Note: the PDK is modified. The flow below ran on IHP SG13G2 with a modified .lib file, in which the cells' delays, pin capacitances and power were randomly rescaled. The results are therefore not those of the original IHP SG13G2. The other PDK files (.lef, .gds, wire RC) are unchanged.

<file path="config.mk">
export PLATFORM = ihp-sg13g2
export DESIGN_NAME = sram_arbiter
export DESIGN_NICKNAME = d
export VERILOG_FILES = /design/src/rtl/sram_arbiter_pkg.sv /design/src/rtl/rr_arbiter2.sv /design/src/rtl/sram_arbiter.sv
export SDC_FILE = /design/constraint.sdc
export NUM_CORES = 1
export LEC_CHECK = 0
export BUFFER_PORTS_ARGS = -buffer_cell sg13g2_buf_2
export CORE_MARGIN = 17
export CORE_UTILIZATION = 32
export DETAILED_ROUTE_END_ITERATION = 10
export LIB_FILES = /design/modified/sg13g2_stdcell_typ_1p20V_25C.lib
export PLACE_DENSITY = 0.95
export SYNTH_ARGS = -nofsm -noshare
export SYNTH_HDL_FRONTEND = slang
export SYNTH_SLANG_ARGS = --single-unit
export TNS_END_PERCENT = 20
</file>
<file path="constraint.sdc">
create_clock -name clk -period 2.5 [get_ports clk]
set_clock_uncertainty 0.15 [all_clocks]
set_input_delay 0.5 -clock clk [delete_from_list [all_inputs] [get_ports clk]]
set_output_delay 0.5 -clock clk [all_outputs]
set_load 0.01 [all_outputs]
</file>
<file path="src/rtl/sram_arbiter_pkg.sv">
// Shared types for the two-requester SRAM arbiter.
// Build option: define SRAM_ARBITER_FIXED_PRIO_EN for fixed priority (m0 always wins).
package sram_arbiter_pkg;

    // Arbitration state: names the requester served most recently.
    typedef enum logic {
        LAST_M0 = 1'b0,
        LAST_M1 = 1'b1
    } arb_state_e;

    // Which requester the response in flight belongs to.
    typedef enum logic {
        OWNER_M0 = 1'b0,
        OWNER_M1 = 1'b1
    } owner_e;

endpackage

</file>
<file path="src/rtl/rr_arbiter2.sv">
// Two-input grant logic for sram_arbiter.
// Default build: round-robin FSM (LAST_M0 / LAST_M1).
// Build option SRAM_ARBITER_FIXED_PRIO_EN: fixed priority to input 0, no FSM.
// Grants are combinational from the requests and are forced low while rst_n is low.
module rr_arbiter2
    import sram_arbiter_pkg::*;
(
    input  logic clk,
    input  logic rst_n,
    input  logic req0,
    input  logic req1,
    output logic gnt0,
    output logic gnt1
);

`ifdef SRAM_ARBITER_FIXED_PRIO_EN

    // Fixed priority: input 0 always wins, input 1 only gets the idle slots.
    always_comb begin
        gnt0 = rst_n & req0;
        gnt1 = rst_n & req1 & ~req0;
    end

`else

    arb_state_e state;
    arb_state_e state_next;

    // State register; reset leaves m1 as "last served" so m0 wins the first contention.
    always_ff @(posedge clk) begin
        // NOTE: sequential state uses non-blocking assignments so every flop samples pre-edge values.
        if (!rst_n) begin
            state <= LAST_M1;
        end else begin
            state <= state_next;
        end
    end

    // Grant selection and next state: the requester not named by the state wins a tie.
    always_comb begin
        // NOTE: every output gets a default first so no path can infer a latch.
        gnt0       = 1'b0;
        gnt1       = 1'b0;
        state_next = state;
        if (rst_n) begin
            if (req0 && req1) begin
                gnt0 = (state == LAST_M1);
                gnt1 = (state == LAST_M0);
            end else begin
                gnt0 = req0;
                gnt1 = req1;
            end
            if (gnt0) begin
                state_next = LAST_M0;
            end else if (gnt1) begin
                state_next = LAST_M1;
            end
        end
    end

`endif

endmodule

</file>
<file path="src/rtl/sram_arbiter.sv">
// Two-requester arbiter in front of port A of an sram_dualport (port B stays free).
// One access per cycle; every accepted access gets one rvalid pulse one cycle later.
// Build option: SRAM_ARBITER_FIXED_PRIO_EN selects fixed priority (m0 always wins).
module sram_arbiter
    import sram_arbiter_pkg::*;
#(
    parameter int DATAWIDTH    = 32,
    parameter int ADDRWIDTH    = 14,
    parameter int BYTE_ENABLES = DATAWIDTH / 8
) (
    input  logic                    clk,
    input  logic                    rst_n,

    input  logic                    m0_req,
    output logic                    m0_gnt,
    input  logic [ADDRWIDTH-1:0]    m0_addr,
    input  logic                    m0_we,
    input  logic [BYTE_ENABLES-1:0] m0_be,
    input  logic [DATAWIDTH-1:0]    m0_wdata,
    output logic                    m0_rvalid,
    output logic [DATAWIDTH-1:0]    m0_rdata,

    input  logic                    m1_req,
    output logic                    m1_gnt,
    input  logic [ADDRWIDTH-1:0]    m1_addr,
    input  logic                    m1_we,
    input  logic [BYTE_ENABLES-1:0] m1_be,
    input  logic [DATAWIDTH-1:0]    m1_wdata,
    output logic                    m1_rvalid,
    output logic [DATAWIDTH-1:0]    m1_rdata,

    output logic [ADDRWIDTH-1:0]    sram_addr,
    output logic                    sram_we,
    output logic [BYTE_ENABLES-1:0] sram_be,
    output logic [DATAWIDTH-1:0]    sram_d,
    input  logic [DATAWIDTH-1:0]    sram_q
);

    logic   gnt0;
    logic   gnt1;
    logic   rvalid_q;
    owner_e owner_q;
    logic   rsp_live;

    rr_arbiter2 u_arb (
        .clk   (clk),
        .rst_n (rst_n),
        .req0  (m0_req),
        .req1  (m1_req),
        .gnt0  (gnt0),
        .gnt1  (gnt1)
    );

    assign m0_gnt = gnt0;
    assign m1_gnt = gnt1;

    // Steer the granted requester onto SRAM port A; no grant means no write.
    always_comb begin
        sram_addr = m0_addr;
        sram_be   = m0_be;
        sram_d    = m0_wdata;
        sram_we   = 1'b0;
        if (gnt1) begin
            sram_addr = m1_addr;
            sram_be   = m1_be;
            sram_d    = m1_wdata;
            sram_we   = m1_we;
        end else if (gnt0) begin
            sram_we   = m0_we;
        end
    end

    // Response tracking: one pulse per grant, tagged with the requester that was served.
    always_ff @(posedge clk) begin
        if (!rst_n) begin
            rvalid_q <= 1'b0;
            owner_q  <= OWNER_M0;
        end else begin
            rvalid_q <= gnt0 | gnt1;
            if (gnt0 || gnt1) begin
                owner_q <= gnt1 ? OWNER_M1 : OWNER_M0;
            end
        end
    end

    // A response still in flight when reset arrives is dropped, so rvalid is gated by rst_n.
    assign rsp_live  = rvalid_q & rst_n;
    assign m0_rvalid = rsp_live & (owner_q == OWNER_M0);
    assign m1_rvalid = rsp_live & (owner_q == OWNER_M1);
    assign m0_rdata  = m0_rvalid ? sram_q : '0;
    assign m1_rdata  = m1_rvalid ? sram_q : '0;

endmodule

</file>
<file path="ihp-sg13g2_excerpts/config.mk">
# From ihp-sg13g2/config.mk (excerpt)
# A value set with ?= is a default, which the design's own settings replace.
export DONT_USE_CELLS += \
sg13g2_lgcp_1 \
sg13g2_sighold \
sg13g2_slgcp_1 \
sg13g2_dfrbp_2
export IO_PLACER_V ?= Metal2
export IO_PLACER_H ?= Metal3
export CORE_MARGIN ?= 17.5
export PLACE_DENSITY ?= 0.65
export MIN_ROUTING_LAYER    ?= Metal2
export MAX_ROUTING_LAYER    ?= Metal5
</file>
<file path="ihp-sg13g2_excerpts/tech.lef">
# From ihp-sg13g2/lef/sg13g2_tech.lef (excerpt)
LAYER Metal1
  TYPE ROUTING ;
  DIRECTION HORIZONTAL ;
  PITCH 0.42 ;
  WIDTH 0.16 ;
END Metal1
LAYER Metal2
  TYPE ROUTING ;
  DIRECTION VERTICAL ;
  PITCH 0.48 ;
  WIDTH 0.20 ;
END Metal2
LAYER Metal3
  TYPE ROUTING ;
  DIRECTION HORIZONTAL ;
  PITCH 0.42 ;
  WIDTH 0.20 ;
END Metal3
LAYER Metal4
  TYPE ROUTING ;
  DIRECTION VERTICAL ;
  PITCH 0.48 ;
  WIDTH 0.20 ;
END Metal4
LAYER Metal5
  TYPE ROUTING ;
  DIRECTION HORIZONTAL ;
  PITCH 0.42 ;
  WIDTH 0.20 ;
END Metal5
# From ihp-sg13g2/lef/sg13g2_stdcell.lef (excerpt)
SITE CoreSite
  CLASS CORE ;
  SIZE 0.48 BY 3.78 ;
END CoreSite
</file>
<file path="ihp-sg13g2_excerpts/setRC.tcl">
# From ihp-sg13g2/setRC.tcl (excerpt)
# Resistance in kohm and capacitance in pF, per um of wire. Final timing uses extracted values instead.
set_layer_rc -layer Metal2 -resistance 2.53519E-03 -capacitance 1.69121E-04
set_layer_rc -layer Metal3 -resistance 1.54329E-03 -capacitance 1.82832E-04
set_layer_rc -layer Metal4 -resistance 6.31424E-04 -capacitance 1.66454E-04
set_layer_rc -layer Metal5 -resistance 6.84051E-04 -capacitance 8.57431E-05
set_wire_rc -signal -resistance 2.07259E-03 -capacitance 1.73072E-04
set_wire_rc -clock -resistance 2.48603E-03 -capacitance 1.44812E-04
</file>
<file path="ihp-sg13g2_excerpts/modified/cells.lib">
/* modified .lib (not the original values) */
/* Excerpt of the modified library that the flow read. Cells: for some kinds of gate, the type with
   the most total area after synthesis (run 1). It also covers part of the worst setup path after
   layout (run 1). Delay tables are given for some arcs of that path, cut to the rows and columns
   near its slews and loads. Where several tables fit an arc's edges, the slowest sets its delay;
   tables that set no delay on this path are left out. The other tables are samples, cut to their
   first index points. Everything else is left out. */
/* /design/modified/sg13g2_stdcell_typ_1p20V_25C.lib (modified) */
library (sg13g2_stdcell_typ_1p20V_25C) {
  delay_model : table_lookup;
  capacitive_load_unit (1,pf);
  leakage_power_unit : "1pW";
  time_unit : "1ns";
  voltage_unit : "1V";
  nom_voltage : 1.2;
  power_lut_template (POWER_7x7ds1) {
    variable_1 : input_transition_time;
    variable_2 : total_output_net_capacitance;
  }
  lu_table_template (TIMING_DELAY_7x7ds1) {
    variable_1 : input_net_transition;
    variable_2 : total_output_net_capacitance;
  }
  cell (sg13g2_a22oi_1) {
    area : 10.8486;
    cell_leakage_power : 111.092;
    pin (Y) {
      direction : "output";
      function : "!((A1*A2)+(B1*B2))";
      max_capacitance : 0.3;
      timing () {
        related_pin : "A1";
        timing_sense : negative_unate;
        timing_type : combinational;
        cell_rise (TIMING_DELAY_7x7ds1) {
          index_1 ("0.0186, 0.0966");
          index_2 ("0.001, 0.0234");
          values ( \
            "0.0475863, 0.163284", \
            "0.0721846, 0.192593" \
          );
        }
      }
    }
    pin (A1) {
      direction : "input";
      capacitance : 0.00332086;
    }
    pin (A2) {
      direction : "input";
      capacitance : 0.00331239;
    }
    pin (B1) {
      direction : "input";
      capacitance : 0.00325052;
    }
    pin (B2) {
      direction : "input";
      capacitance : 0.00322647;
    }
  }
  cell (sg13g2_and3_1) {
    area : 12.7008;
    cell_leakage_power : 64.5313;
    pin (X) {
      direction : "output";
      function : "(A*B*C)";
      max_capacitance : 0.3;
      timing () {
        related_pin : "C";
        timing_sense : positive_unate;
        timing_type : combinational;
        cell_rise (TIMING_DELAY_7x7ds1) {
          index_1 ("0.0186, 0.0966, 0.174");
          index_2 ("0.0234, 0.039, 0.0648, 0.108");
          values ( \
            "0.160492, 0.200187, 0.264712, 0.372365", \
            "0.18721, 0.226817, 0.291414, 0.398953", \
            "0.207223, 0.247057, 0.311711, 0.419401" \
          );
        }
      }
    }
    pin (A) {
      direction : "input";
      capacitance : 0.00289072;
    }
    pin (B) {
      direction : "input";
      capacitance : 0.00286643;
    }
    pin (C) {
      direction : "input";
      capacitance : 0.00287563;
    }
  }
  cell (sg13g2_buf_1) {
    area : 7.2576;
    pin (X) {
      direction : "output";
      function : "A";
      max_capacitance : 0.3;
      timing () {
        related_pin : "A";
        timing_sense : positive_unate;
        timing_type : combinational;
        cell_rise (TIMING_DELAY_7x7ds1) {
          index_1 ("0.0186, 0.0966");
          index_2 ("0.039, 0.0648, 0.108");
          values ( \
            "0.144591, 0.210045, 0.319382", \
            "0.175516, 0.240868, 0.350372" \
          );
        }
      }
    }
    pin (A) {
      direction : "input";
      capacitance : 0.00242183;
    }
  }
  cell (sg13g2_buf_16) {
    area : 45.36;
    cell_leakage_power : 1066.75;
    pin (X) {
      direction : "output";
      function : "A";
      max_capacitance : 4.8;
    }
    pin (A) {
      direction : "input";
      capacitance : 0.0182434;
    }
  }
  cell (sg13g2_buf_2) {
    area : 9.072;
    pin (X) {
      direction : "output";
      function : "A";
      max_capacitance : 0.6;
      timing () {
        related_pin : "A";
        timing_sense : positive_unate;
        timing_type : combinational;
        cell_fall (TIMING_DELAY_7x7ds1) {
          index_1 ("0.0186, 0.0966");
          index_2 ("0.001, 0.0468, 0.078");
          values ( \
            "0.0555534, 0.111537, 0.143512", \
            "0.0885691, 0.145736, 0.177789" \
          );
        }
      }
    }
    pin (A) {
      direction : "input";
      capacitance : 0.00280261;
    }
  }
  cell (sg13g2_buf_4) {
    area : 14.5152;
    pin (X) {
      direction : "output";
      function : "A";
      max_capacitance : 1.2;
      timing () {
        related_pin : "A";
        timing_sense : positive_unate;
        timing_type : combinational;
        cell_rise (TIMING_DELAY_7x7ds1) {
          index_1 ("0.0966, 0.174, 0.3294");
          index_2 ("0.001, 0.0936");
          values ( \
            "0.102431, 0.172312", \
            "0.129283, 0.201414", \
            "0.169275, 0.246289" \
          );
        }
      }
    }
    pin (A) {
      direction : "input";
      capacitance : 0.0039613;
    }
  }
  cell (sg13g2_dfrbpq_1) {
    area : 48.9888;
    cell_leakage_power : 357.361;
    pin (Q) {
      direction : "output";
      function : "IQ";
      max_capacitance : 0.3;
      timing () {
        related_pin : "CLK";
        timing_sense : non_unate;
        timing_type : rising_edge;
        cell_rise (TIMING_DELAY_7x7ds1) {
          index_1 ("0.0186, 0.0966, 0.174");
          index_2 ("0.001, 0.0234");
          values ( \
            "0.0797191, 0.112994", \
            "0.0988803, 0.132448", \
            "0.111972, 0.145478" \
          );
        }
      }
    }
    pin (CLK) {
      direction : "input";
      capacitance : 0.00221574;
    }
    pin (D) {
      direction : "input";
      capacitance : 0.0011357;
    }
    pin (RESET_B) {
      direction : "input";
      capacitance : 0.00406933;
    }
    ff (IQ,IQN) {
      clear : "RESET_B'";
      clocked_on : "CLK";
      next_state : "D";
    }
  }
  cell (sg13g2_inv_1) {
    area : 5.4432;
    cell_leakage_power : 29.6115;
    pin (Y) {
      direction : "output";
      function : "!(A)";
      max_capacitance : 0.3;
      timing () {
        related_pin : "A";
        timing_sense : negative_unate;
        timing_type : combinational;
        cell_rise (TIMING_DELAY_7x7ds1) {
          index_1 ("0.0186, 0.0966");
          index_2 ("0.001, 0.0234");
          values ( \
            "0.0108993, 0.0449954", \
            "0.0211117, 0.0675109" \
          );
        }
      }
    }
    pin (A) {
      direction : "input";
      capacitance : 0.00235131;
    }
  }
  cell (sg13g2_mux2_1) {
    area : 18.144;
    cell_leakage_power : 219.242;
    pin (X) {
      direction : "output";
      function : "(!S*A0)+(S*A1)";
      max_capacitance : 0.3;
      timing () {
        related_pin : "S";
        timing_sense : negative_unate;
        timing_type : combinational;
        when : "(A0 * !A1)";
        cell_fall (TIMING_DELAY_7x7ds1) {
          index_1 ("0.0966, 0.174, 0.3294");
          index_2 ("0.001, 0.0234");
          values ( \
            "0.108355, 0.149938", \
            "0.121758, 0.163266", \
            "0.140983, 0.182551" \
          );
        }
      }
      internal_power () {
        related_pin : "S";
        rise_power (POWER_7x7ds1) {
          index_1 ("0.0186, 0.0966");
          index_2 ("0.001, 0.0234, 0.039");
          values ( \
            "0.00934907, 0.00974109, 0.00976942", \
            "0.00925499, 0.00962713, 0.00968728" \
          );
        }
      }
    }
    pin (A0) {
      direction : "input";
      capacitance : 0.00261372;
    }
    pin (A1) {
      direction : "input";
      capacitance : 0.00271153;
    }
    pin (S) {
      direction : "input";
      capacitance : 0.00474729;
    }
  }
  cell (sg13g2_nand2_1) {
    area : 7.2576;
    cell_leakage_power : 62.5591;
    pin (Y) {
      direction : "output";
      function : "!(A*B)";
      max_capacitance : 0.3;
      internal_power () {
        related_pin : "B";
        rise_power (POWER_7x7ds1) {
          index_1 ("0.0186, 0.0966");
          index_2 ("0.001, 0.0234, 0.039");
          values ( \
            "0.0015537, 0.00167122, 0.00165156", \
            "0.00143219, 0.00156279, 0.00156693" \
          );
        }
      }
    }
    pin (A) {
      direction : "input";
      capacitance : 0.00256848;
    }
    pin (B) {
      direction : "input";
      capacitance : 0.00265053;
    }
  }
  cell (sg13g2_nand2_2) {
    area : 10.8864;
    pin (Y) {
      direction : "output";
      function : "!(A*B)";
      max_capacitance : 0.6;
      timing () {
        related_pin : "B";
        timing_sense : negative_unate;
        timing_type : combinational;
        cell_rise (TIMING_DELAY_7x7ds1) {
          index_1 ("0.0186, 0.0966");
          index_2 ("0.001, 0.0468");
          values ( \
            "0.0177211, 0.0650338", \
            "0.0351163, 0.0961229" \
          );
        }
      }
    }
    pin (A) {
      direction : "input";
      capacitance : 0.00497654;
    }
    pin (B) {
      direction : "input";
      capacitance : 0.00508469;
    }
  }
  cell (sg13g2_nor2_1) {
    area : 7.2576;
    cell_leakage_power : 43.9495;
    pin (Y) {
      direction : "output";
      function : "!(A+B)";
      max_capacitance : 0.3;
      timing () {
        related_pin : "A";
        timing_sense : negative_unate;
        timing_type : combinational;
        cell_rise (TIMING_DELAY_7x7ds1) {
          index_1 ("0.0186, 0.0966, 0.174");
          index_2 ("0.001, 0.0234, 0.039");
          values ( \
            "0.0268467, 0.110667, 0.168125", \
            "0.0419908, 0.130586, 0.188237", \
            "0.0502195, 0.147965, 0.206353" \
          );
        }
      }
      internal_power () {
        related_pin : "B";
        rise_power (POWER_7x7ds1) {
          index_1 ("0.0186, 0.0966");
          index_2 ("0.001, 0.0234, 0.039");
          values ( \
            "0.00188939, 0.00224278, 0.0022449", \
            "0.00181883, 0.00202853, 0.00205858" \
          );
        }
      }
    }
    pin (A) {
      direction : "input";
      capacitance : 0.00307109;
    }
    pin (B) {
      direction : "input";
      capacitance : 0.00294825;
    }
  }
  cell (sg13g2_o21ai_1) {
    area : 9.072;
    cell_leakage_power : 56.988;
    pin (Y) {
      direction : "output";
      function : "!((A1+A2)*B1)";
      max_capacitance : 0.3;
      timing () {
        related_pin : "A1";
        timing_sense : negative_unate;
        timing_type : combinational;
        cell_rise (TIMING_DELAY_7x7ds1) {
          index_1 ("0.0186, 0.0966");
          index_2 ("0.001, 0.0234");
          values ( \
            "0.0340892, 0.11405", \
            "0.0486276, 0.130576" \
          );
        }
      }
    }
    pin (A1) {
      direction : "input";
      capacitance : 0.00374242;
    }
    pin (A2) {
      direction : "input";
      capacitance : 0.00370807;
    }
    pin (B1) {
      direction : "input";
      capacitance : 0.00356269;
    }
  }
  cell (sg13g2_tiehi) {
    area : 7.2576;
    cell_leakage_power : 47.0335;
    pin (L_HI) {
      direction : "output";
      function : "1";
    }
  }
}
</file>
(results with the modified .lib)
* Use of the excerpt's cells after synthesis (run 1)
Instances and area:
- mux2_1 | number 50, area 907.2 um^2
- nor2_1 | number 66, area 479.0 um^2
- nand2_1 | number 35, area 254.0 um^2
- buf_16 | number 5, area 226.8 um^2
- dfrbpq_1 | number 3, area 147.0 um^2
- buf_1 | number 10, area 72.6 um^2
- and3_1 | number 2, area 25.4 um^2
- o21ai_1 | number 2, area 18.1 um^2
- inv_1 | number 3, area 16.3 um^2
- nand2_2 | number 1, area 10.9 um^2
- a22oi_1 | number 1, area 10.8 um^2
- tiehi | number 1, area 7.3 um^2
- other types (4) | number 6, area 72.6 um^2
- all cells | number 185, area 2248.0 um^2

* Cell delays on the worst setup path of the routed design (run 1)
Extracted parasitics: loads include the wires, and delays are computed at the effective capacitance, not at the whole load.
Start of the path: path type input to output, input arrival 0.5000 ns
Arcs:
- buf_2 | arc A to X, edge in and out fall to fall, input wire delay 0.0001 ns, input transition 0.0002 ns, load 0.0241 pF, cell delay 0.0757 ns
- nand2_2 | arc B to Y, edge in and out fall to rise, input wire delay 0.0002 ns, input transition 0.0439 ns, load 0.0167 pF, cell delay 0.0410 ns
- and3_1 | arc C to X, edge in and out rise to rise, input wire delay 0.0001 ns, input transition 0.0356 ns, load 0.0414 pF, cell delay 0.2116 ns
- buf_4 | arc A to X, edge in and out rise to rise, input wire delay 0.0001 ns, input transition 0.1586 ns, load 0.0467 pF, cell delay 0.1590 ns
- buf_1 | arc A to X, edge in and out rise to rise, input wire delay 0.0006 ns, input transition 0.0594 ns, load 0.0520 pF, cell delay 0.1932 ns
- mux2_1 | arc S to X, edge in and out rise to fall, input wire delay 0.0010 ns, input transition 0.1968 ns, load 0.0108 pF, cell delay 0.1426 ns
- buf_2 | arc A to X, edge in and out fall to fall, input wire delay 0.0002 ns, input transition 0.0353 ns, load 0.0150 pF, cell delay 0.0797 ns
End of the path: data arrival time 1.4054 ns, required time 1.8500 ns, slack 0.4446 ns

(results with the modified .lib)
==> results of run 1 <==
==> cell families after synthesis <==
logic type / count (synthesis) / synth area share (%)
compound gates: 3 / 1.29
other cells: 1 / 0.323
flops: 3 / 6.54
mux: 50 / 40.4
simple gates: 109 / 36.4
buf+inv: 19 / 15.1
==> cell usage after synthesis <==
master	n
nor2_1	66
mux2_1	50
nand2_1	35
buf_1	10
buf_16	5
dfrbpq_1	3
inv_1	3
and3_1	2
nand2b_1	2
nand4_1	2
o21ai_1	2
a22oi_1	1
buf_8	1
nand2_2	1
nor2b_1	1
tiehi	1
==> report_power, final <==
group	total [mW]	internal [mW]	switching, mW
clock	0.0565	0.0400	0.0164
combinational	0.260	0.139	0.120
sequential	0.0742	0.0724	0.00172
total	0.390	0.252	0.138
==> through the flow <==
step	instances	worst slack, ns
after global placement	450	0.529
after global routing	454	0.411
after CTS	454	0.463
final	454	0.445
after floorplan	187	0.922
after detailed placement	450	0.463
==> per-layer routing <==
metal | part of all wire (%) | up-vias | track usage, %
Metal2 | 51 | 1013 | 30.9
Metal1 | - | 1137 | -
Metal5 | 0 | - | 0
Metal4 | 3.5 | 0 | 0.375
Metal3 | 46 | 76 | 19.9
==> area by class of cell <==
class	count	area, um^2	share of cell area, %
clock buffers	3	43.5	0.971
clock inverters	1	5.44	0.121
inverters	3	16.3	0.364
multi-input cells	162	1750	39.1
flip-flops and latches	3	147	3.28
tie cells	3	21.8	0.485
repair buffers	279	2500	55.7
==> worst max-delay path, stage by stage <==
cell	delay, ns
buf_2	0.08
nand2_2	0.04
and3_1	0.21
buf_4	0.16
buf_1	0.19
mux2_1	0.14
buf_2	0.08
==> flip-flops by register name (all words and copies together) (netlist names) <==
| name | count |
|---|---|
| owner_q | 1 |
| u_arb.state | 1 |
| rvalid_q | 1 |
==> final timing paths <==
| check | cells past startpoint | endpoint | slack [ns] |
|---|---|---|---|
| worst min-delay path | 2 | u_arb.state$_SDFFE_PN1P_ | 0.04 |
| worst max-delay path | 7 | sram_d[8] | 0.44 |
| worst max register to register | 3 | owner_q$_SDFFE_PN0P_ | 2.04 |
| worst min register to register | 2 | u_arb.state$_SDFFE_PN1P_ | 0.04 |
==> placed cells by master (no fill, tap or decap) <==
master,netlist,layout
a22oi_1,1,1
and3_1,2,2
buf_1,10,22
buf_2,0,256
buf_4,0,4
dfrbpq_1,3,3
inv_1,3,4
mux2_1,50,50
nand2_1,35,35
nand2_2,1,1
nand2b_1,2,2
nand4_1,2,2
nor2_1,66,66
nor2b_1,1,1
o21ai_1,2,2
tiehi,1,3
==> summary.txt, run 1 <==
Route
  – Routed wire length: between 10 and 15 mm
  – # DRC: 0
  – Pre-antenna DRT Iters: 4
  – WL/cell: around 29 um
  – Wire length on Metal2: 6.78 mm
  – Vias per std cell: 4.90
  – Metal4 routed WL: 469 um
  – Metal3 Wirelength: a little over 6 mm
  – Vias post-DR: 2226
  – Routed Antenna Nets: 0
  – Drt initial violations: around 160

STA
  – Max_slew headroom: approximately 92%
  – Max-fanout violation count: 0
  – Final hold viol count: 0
  – Worst-Margin Slew: just over 0.2 ns
  – Final setup viols: 0
  – Final Max Slew Viols: 0
  – Fin Hold WS: 0.0397 ns
  – RSZ-0062 raised after global routing: false
  – Setup TNS: 0 ns
  – Final cycle utilization of the critical path: between 80 and 90%
  – Max Clk Rate: 0.487 GHz
  – Final min period: 2.06 ns

Critical path
  – Arr. time, crit path: 1.41 ns
  – Worst setup EP type: primary output
  – Critical Path Source: m0_req
  – Worst R2R Start: u_arb.state$_SDFFE_PN1P_
  – CP Class: in -> out
  – Critical Path RT: 1.85 ns
  – Startpoint Class: input port
  – Crit Path Max Fanout: 8

Final layout
  – Area grow syn2layout: 99.5%
  – Fin nets: 593
  – Post-Route Utilization: about two thirds
  – ANT cells: 0
  – Fill cells: 336
  – Design Area, Final: 0.00449 mm^2
  – Share of post-route cells with drive strength above 1: a little under three fifths

Die
  – # Taps: 0
  – Initial Utilization: 33.9%
  – Placeable Area: 0.00663 mm^2
  – Die width: 118 um
  – Die Y: roughly 120 um
  – Die area: between 0.01 and 0.015 mm^2
  – Rows: 21
  – I/O pin cnt: 257

Power and ir drop
  – PD cells: 87.0 mW/mm^2
  – Max VDD drop: 2.17 mV
  – Pleak: 139 nW
  – Total chip power: 0.390 mW

Global routing
  – Vias in the first global route: ~2200
  – All-Layer GR Usage: between 10% and 20%
  – Initial antenna violation count: 0
  – Global-route wire length before repair: 18.4 mm
  – Largest net degree at the start of global routing: 9
  – Grt total ovfl: 0

Clock tree
  – CTS tree: done
  – Post-CTS sizing: 0
  – Longest Clk Path Bufs: 2
  – Post-CTS Setup Repair Bufs: 0
  – Clk slew on worst S/H paths: 0.02 ns
  – Root Buffer: buf_4
  – Worst-Skew Late Latency: 0.14 ns
  – Hold-fix buffer count after cts: 0
  – TritonCTS buffer count: 3
  – # H-tree levels: 1
  – Num Clock Sinks: 3

Run
  – Maxcap violations: 0

Yosys
  – Cell variety after synth: 16
  – Syn Std Cell Area: 0.00225 mm^2
  – Synth warn: 1
  – #FFs+latches synth: 3
  – Syn Inst Count: roughly 190
  – Sequential element share of the synthesized area: 6.54%
  – Syn avg cell area: 12.2 um^2
  – Top cell type's share of synthesized area: 40.4%
  – Largest area contributor in the netlist: mux2_1
  – Top post-synthesis cells by area: mux2_1 40%, nor2_1 21%, nand2_1 11%

Min path
  – Hold Crit Class: reg -> reg
  – Hold Startpoint: u_arb.state$_SDFFE_PN1P_

Place
  – Placer's final routability congestion estimate: 0.683
  – Final HPWL DP: 12.2 mm
  – Placement Cell Area: roughly 0.0044 mm^2
  – # port buffers: 256

Outcome
  – Status: finished clean
(Power assumes the default switching activity.)
==> run 2: changes to the inputs <==
--- a/config.mk
+++ b/config.mk
@@ -5,12 +5,13 @@
 export SDC_FILE = /design/constraint.sdc
 export NUM_CORES = 1
 export LEC_CHECK = 0
+export ABC_AREA = 1
 export BUFFER_PORTS_ARGS = -buffer_cell sg13g2_buf_2
 export CORE_MARGIN = 17
-export CORE_UTILIZATION = 32
+export CORE_UTILIZATION = 30
 export DETAILED_ROUTE_END_ITERATION = 10
 export LIB_FILES = /design/modified/sg13g2_stdcell_typ_1p20V_25C.lib
-export PLACE_DENSITY = 0.95
+export PLACE_DENSITY = 0.88
 export SYNTH_ARGS = -nofsm -noshare
 export SYNTH_HDL_FRONTEND = slang
 export SYNTH_SLANG_ARGS = --single-unit
==> constraint.sdc (replaced) <==
create_clock -name clk -period 1.72 [get_ports clk]
set_clock_uncertainty 0.15 [all_clocks]
set_input_delay 0.344 -clock clk [delete_from_list [all_inputs] [get_ports clk]]
set_output_delay 0.344 -clock clk [all_outputs]
set_load 0.01 [all_outputs]
(results with the modified .lib)
==> summary.txt, run 2 <==
Route
  – Drt initial violations: 155 (was 159)
  – Metal4 routed WL: 344 um (was 469 um)
  – Routed wire length: 13.4 mm (about the same)
  – WL/cell: 23.2 um (was 29.5 um)
  – Metal3 Wirelength: 6.41 mm (was 6.12 mm)
  – # DRC: 0 (unchanged)
  – Wire length on Metal2: 6.66 mm (was 6.78 mm)
  – Pre-antenna DRT Iters: 4 (unchanged)
  – Vias per std cell: 4.84 (was 4.90)
  – Routed Antenna Nets: 0 (unchanged)
  – Vias post-DR: 2795 (was 2226)

Critical path
  – Worst setup EP type: primary output (unchanged)
  – Worst reg2reg endpoint: owner_q$_SDFFE_PN0P_ (unchanged)
  – Crit Path Max Fanout: 8 (unchanged)
  – Worst R2R Start: u_arb.state$_SDFFE_PN1P_ (unchanged)
  – Arr. time, crit path: 0.98 ns (was 1.41 ns)
  – Reg2reg path depth: 4 (was 3)
  – R2R Setup Slk: 1.13 ns (was 2.04 ns)
  – Startpoint Class: input port (unchanged)
  – CP Class: in -> out (unchanged)
  – Critical Path RT: 1.23 ns (was 1.85 ns)

Final layout
  – Area grow syn2layout: 88.5% (was 99.5%)
  – Commonest non-fill, non-tap cells in the layout: 260 x buf_2, 68 x nor2_1, 56 x nand2_1 (was 256 x buf_2, 66 x nor2_1, 50 x mux2_1)
  – Commonest non-fill, non-tap cell in the layout: buf_2 (unchanged)
  – Final cell count without fillers: 578 (was 454)
  – Largest registers: owner_q x1, rvalid_q x1, u_arb.state x1 (unchanged)
  – Share of post-route cells with drive strength above 1: 46.4% (was 57.5%)
  – Fin nets: 717 (was 593)
  – ANT cells: 0 (unchanged)

Clock tree
  – Post-CTS Setup Repair Bufs: 0 (unchanged)
  – CTS tree: done (unchanged)
  – Longest Clk Path Bufs: 2 (unchanged)
  – Clk slew on worst S/H paths: 0.02 ns (about the same)
  – # H-tree levels: 1 (unchanged)
  – Root Buffer: buf_4 (unchanged)
  – Worst-Skew Late Latency: 0.14 ns (about the same)
  – TritonCTS buffer count: 3 (unchanged)
  – Num Clock Sinks: 3 (unchanged)
  – Hold-fix buffer count after cts: 0 (unchanged)
  – Post-CTS sizing: 0 (unchanged)

Min path
  – Hold Crit Class: reg -> reg (unchanged)
  – Hold path depth: 2 (unchanged)
  – Hold Startpoint: owner_q$_SDFFE_PN0P_ (was u_arb.state$_SDFFE_PN1P_)
  – Hold path endpoint: owner_q$_SDFFE_PN0P_ (was u_arb.state$_SDFFE_PN1P_)

Die
  – Initial Utilization: 31.1% (was 33.9%)
  – Placeable Area: 0.00845 mm^2 (was 0.00663 mm^2)
  – Die area: 0.0163 mm^2 (was 0.0139 mm^2)
  – Rows: 24 (was 21)
  – # Taps: 0 (unchanged)
  – I/O pin cnt: 257 (unchanged)
  – Die width: 128 um (was 118 um)
  – Die Y: 128 um (was 118 um)

Power and ir drop
  – Max VDD drop: 2.31 mV (was 2.17 mV)
  – Pleak: 193 nW (was 139 nW)
  – PD cells: 124 mW/mm^2 (was 87.0 mW/mm^2)

Global routing
  – Vias in the first global route: 2691 (was 2194)
  – Initial antenna violation count: 0 (unchanged)
  – Largest net degree at the start of global routing: 9 (unchanged)
  – Grt total ovfl: 0 (unchanged)
  – Global-route wire length before repair: 18.8 mm (was 18.4 mm)
  – All-Layer GR Usage: 10.4% (was 12.5%)

Yosys
  – Syn avg cell area: 8.64 um^2 (was 12.2 um^2)
  – Syn Inst Count: 304 (was 185)
  – #FFs+latches synth: 3 (unchanged)
  – Cell variety after synth: 13 (was 16)
  – Syn Std Cell Area: 0.00263 mm^2 (was 0.00225 mm^2)
  – Synth warn: 1 (unchanged)
  – Top post-synthesis cells by area: nor2_1 19%, o21ai_1 18%, nand3_1 18% (was mux2_1 40%, nor2_1 21%, nand2_1 11%)
  – Top cell type's share of synthesized area: 18.8% (was 40.4%)
  – Primary FF master, synth: dfrbpq_1 (unchanged)
  – Sequential element share of the synthesized area: 5.59% (was 6.54%)
  – Largest area contributor in the netlist: nor2_1 (was mux2_1)
  – Top-count cell post-synth: nor2_1 (unchanged)
  – Commonest cells post-synth: 68 x nor2_1, 56 x nand2_1, 53 x o21ai_1 (was 66 x nor2_1, 50 x mux2_1, 35 x nand2_1)

STA
  – Final Max Slew Viols: 0 (unchanged)
  – Max_slew headroom: 93.1% (was 92.0%)
  – Final cycle utilization of the critical path: 85.9%
  – RSZ-0062 raised after global routing: false (unchanged)
  – Max-fanout violation count: 0 (unchanged)
  – Final hold viol count: 0 (unchanged)
  – Worst-Margin Slew: 0.172 ns (was 0.202 ns)
  – Final setup viols: 0 (unchanged)
  – Final worst slack: 0.243 ns (was 0.445 ns)
  – Setup TNS: 0 ns (unchanged)
  – Fin Hold WS: 0.0141 ns (was 0.0397 ns)
  – Max Clk Rate: 0.677 GHz
  – Final min period: 1.48 ns

Place
  – Placer's final routability congestion estimate: 0.615 (was 0.683)
  – Final HPWL DP: 12.1 mm (was 12.2 mm)
  – Inst Count DP: 574 (was 450)
  – Worst slack at placement: 0.236 ns (was 0.463 ns)
  – # port buffers: 256 (unchanged)

Outcome
  – Status: finished clean (unchanged)

Run
  – Maxcap violations: 0 (unchanged)
[run 2: kinds of logic (layout without fill, tap and decap cells)]
| family | Yosys count | after routing | synth area share (%) |
|---|---|---|---|
| AND/OR/NAND/NOR | 179 | 179 | 53.4 |
| flip-flops | 3 | 3 | 5.59 |
| other | 1 | 3 | 0.276 |
| buffers and inverters | 68 | 340 | 22.4 |
| AO/OA/AOI/OAI | 53 | 53 | 18.3 |
[run 2: power breakdown]
part,total (mW),internal (mW),switching [mW]
combinational,0.421,0.190,0.232
sequential,0.110,0.108,0.00227
clock,0.0814,0.0582,0.0231
total,0.612,0.355,0.257
[run 2: routing by layer]
layer / track usage (%) / part of all wire (%)
Metal5: 0 / 0
Metal4: 0 / 2.6
Metal3: 17.1 / 48
Metal2: 25.5 / 50
[run 2: final cells by class]
type / count / area (um^2)
timing repair buffer: 295 / 2630
clock buffer: 3 / 43.5
inverter: 41 / 225
sequential: 3 / 147
multi-input combinational: 232 / 1880
tie: 3 / 21.8
clock inverter: 1 / 5.44
fill: 547 / 3490
[run 2: stage by stage]
stage / utilization (%) / area, um^2 / power [mW]
floorplan: - / 2640 / 0.307
global placement: 58.1 / 4900 / 0.518
detailed placement: 58.1 / 4900 / 0.529
CTS: 58.6 / 4950 / 0.614
global route: 58.6 / 4950 / 0.666
finish: 58.6 / 4950 / 0.612
[run 2: worst max-delay path by stage]
stage / start / end / cells past startpoint
final: rst_n / sram_addr[0] / 8
after global placement: rst_n / sram_addr[13] / 8
after floorplan: rst_n / sram_be[0] / 5
after CTS: rst_n / sram_addr[12] / 8
after detailed placement: rst_n / sram_addr[12] / 8
after global routing: rst_n / sram_d[2] / 8
[run 2: worst max-delay path, stage by stage]
cell	delay, ns
buf_2	0.06
inv_1	0.04
nor2_2	0.09
buf_2	0.13
buf_1	0.14
nand3_1	0.06
nand2_1	0.04
buf_2	0.08
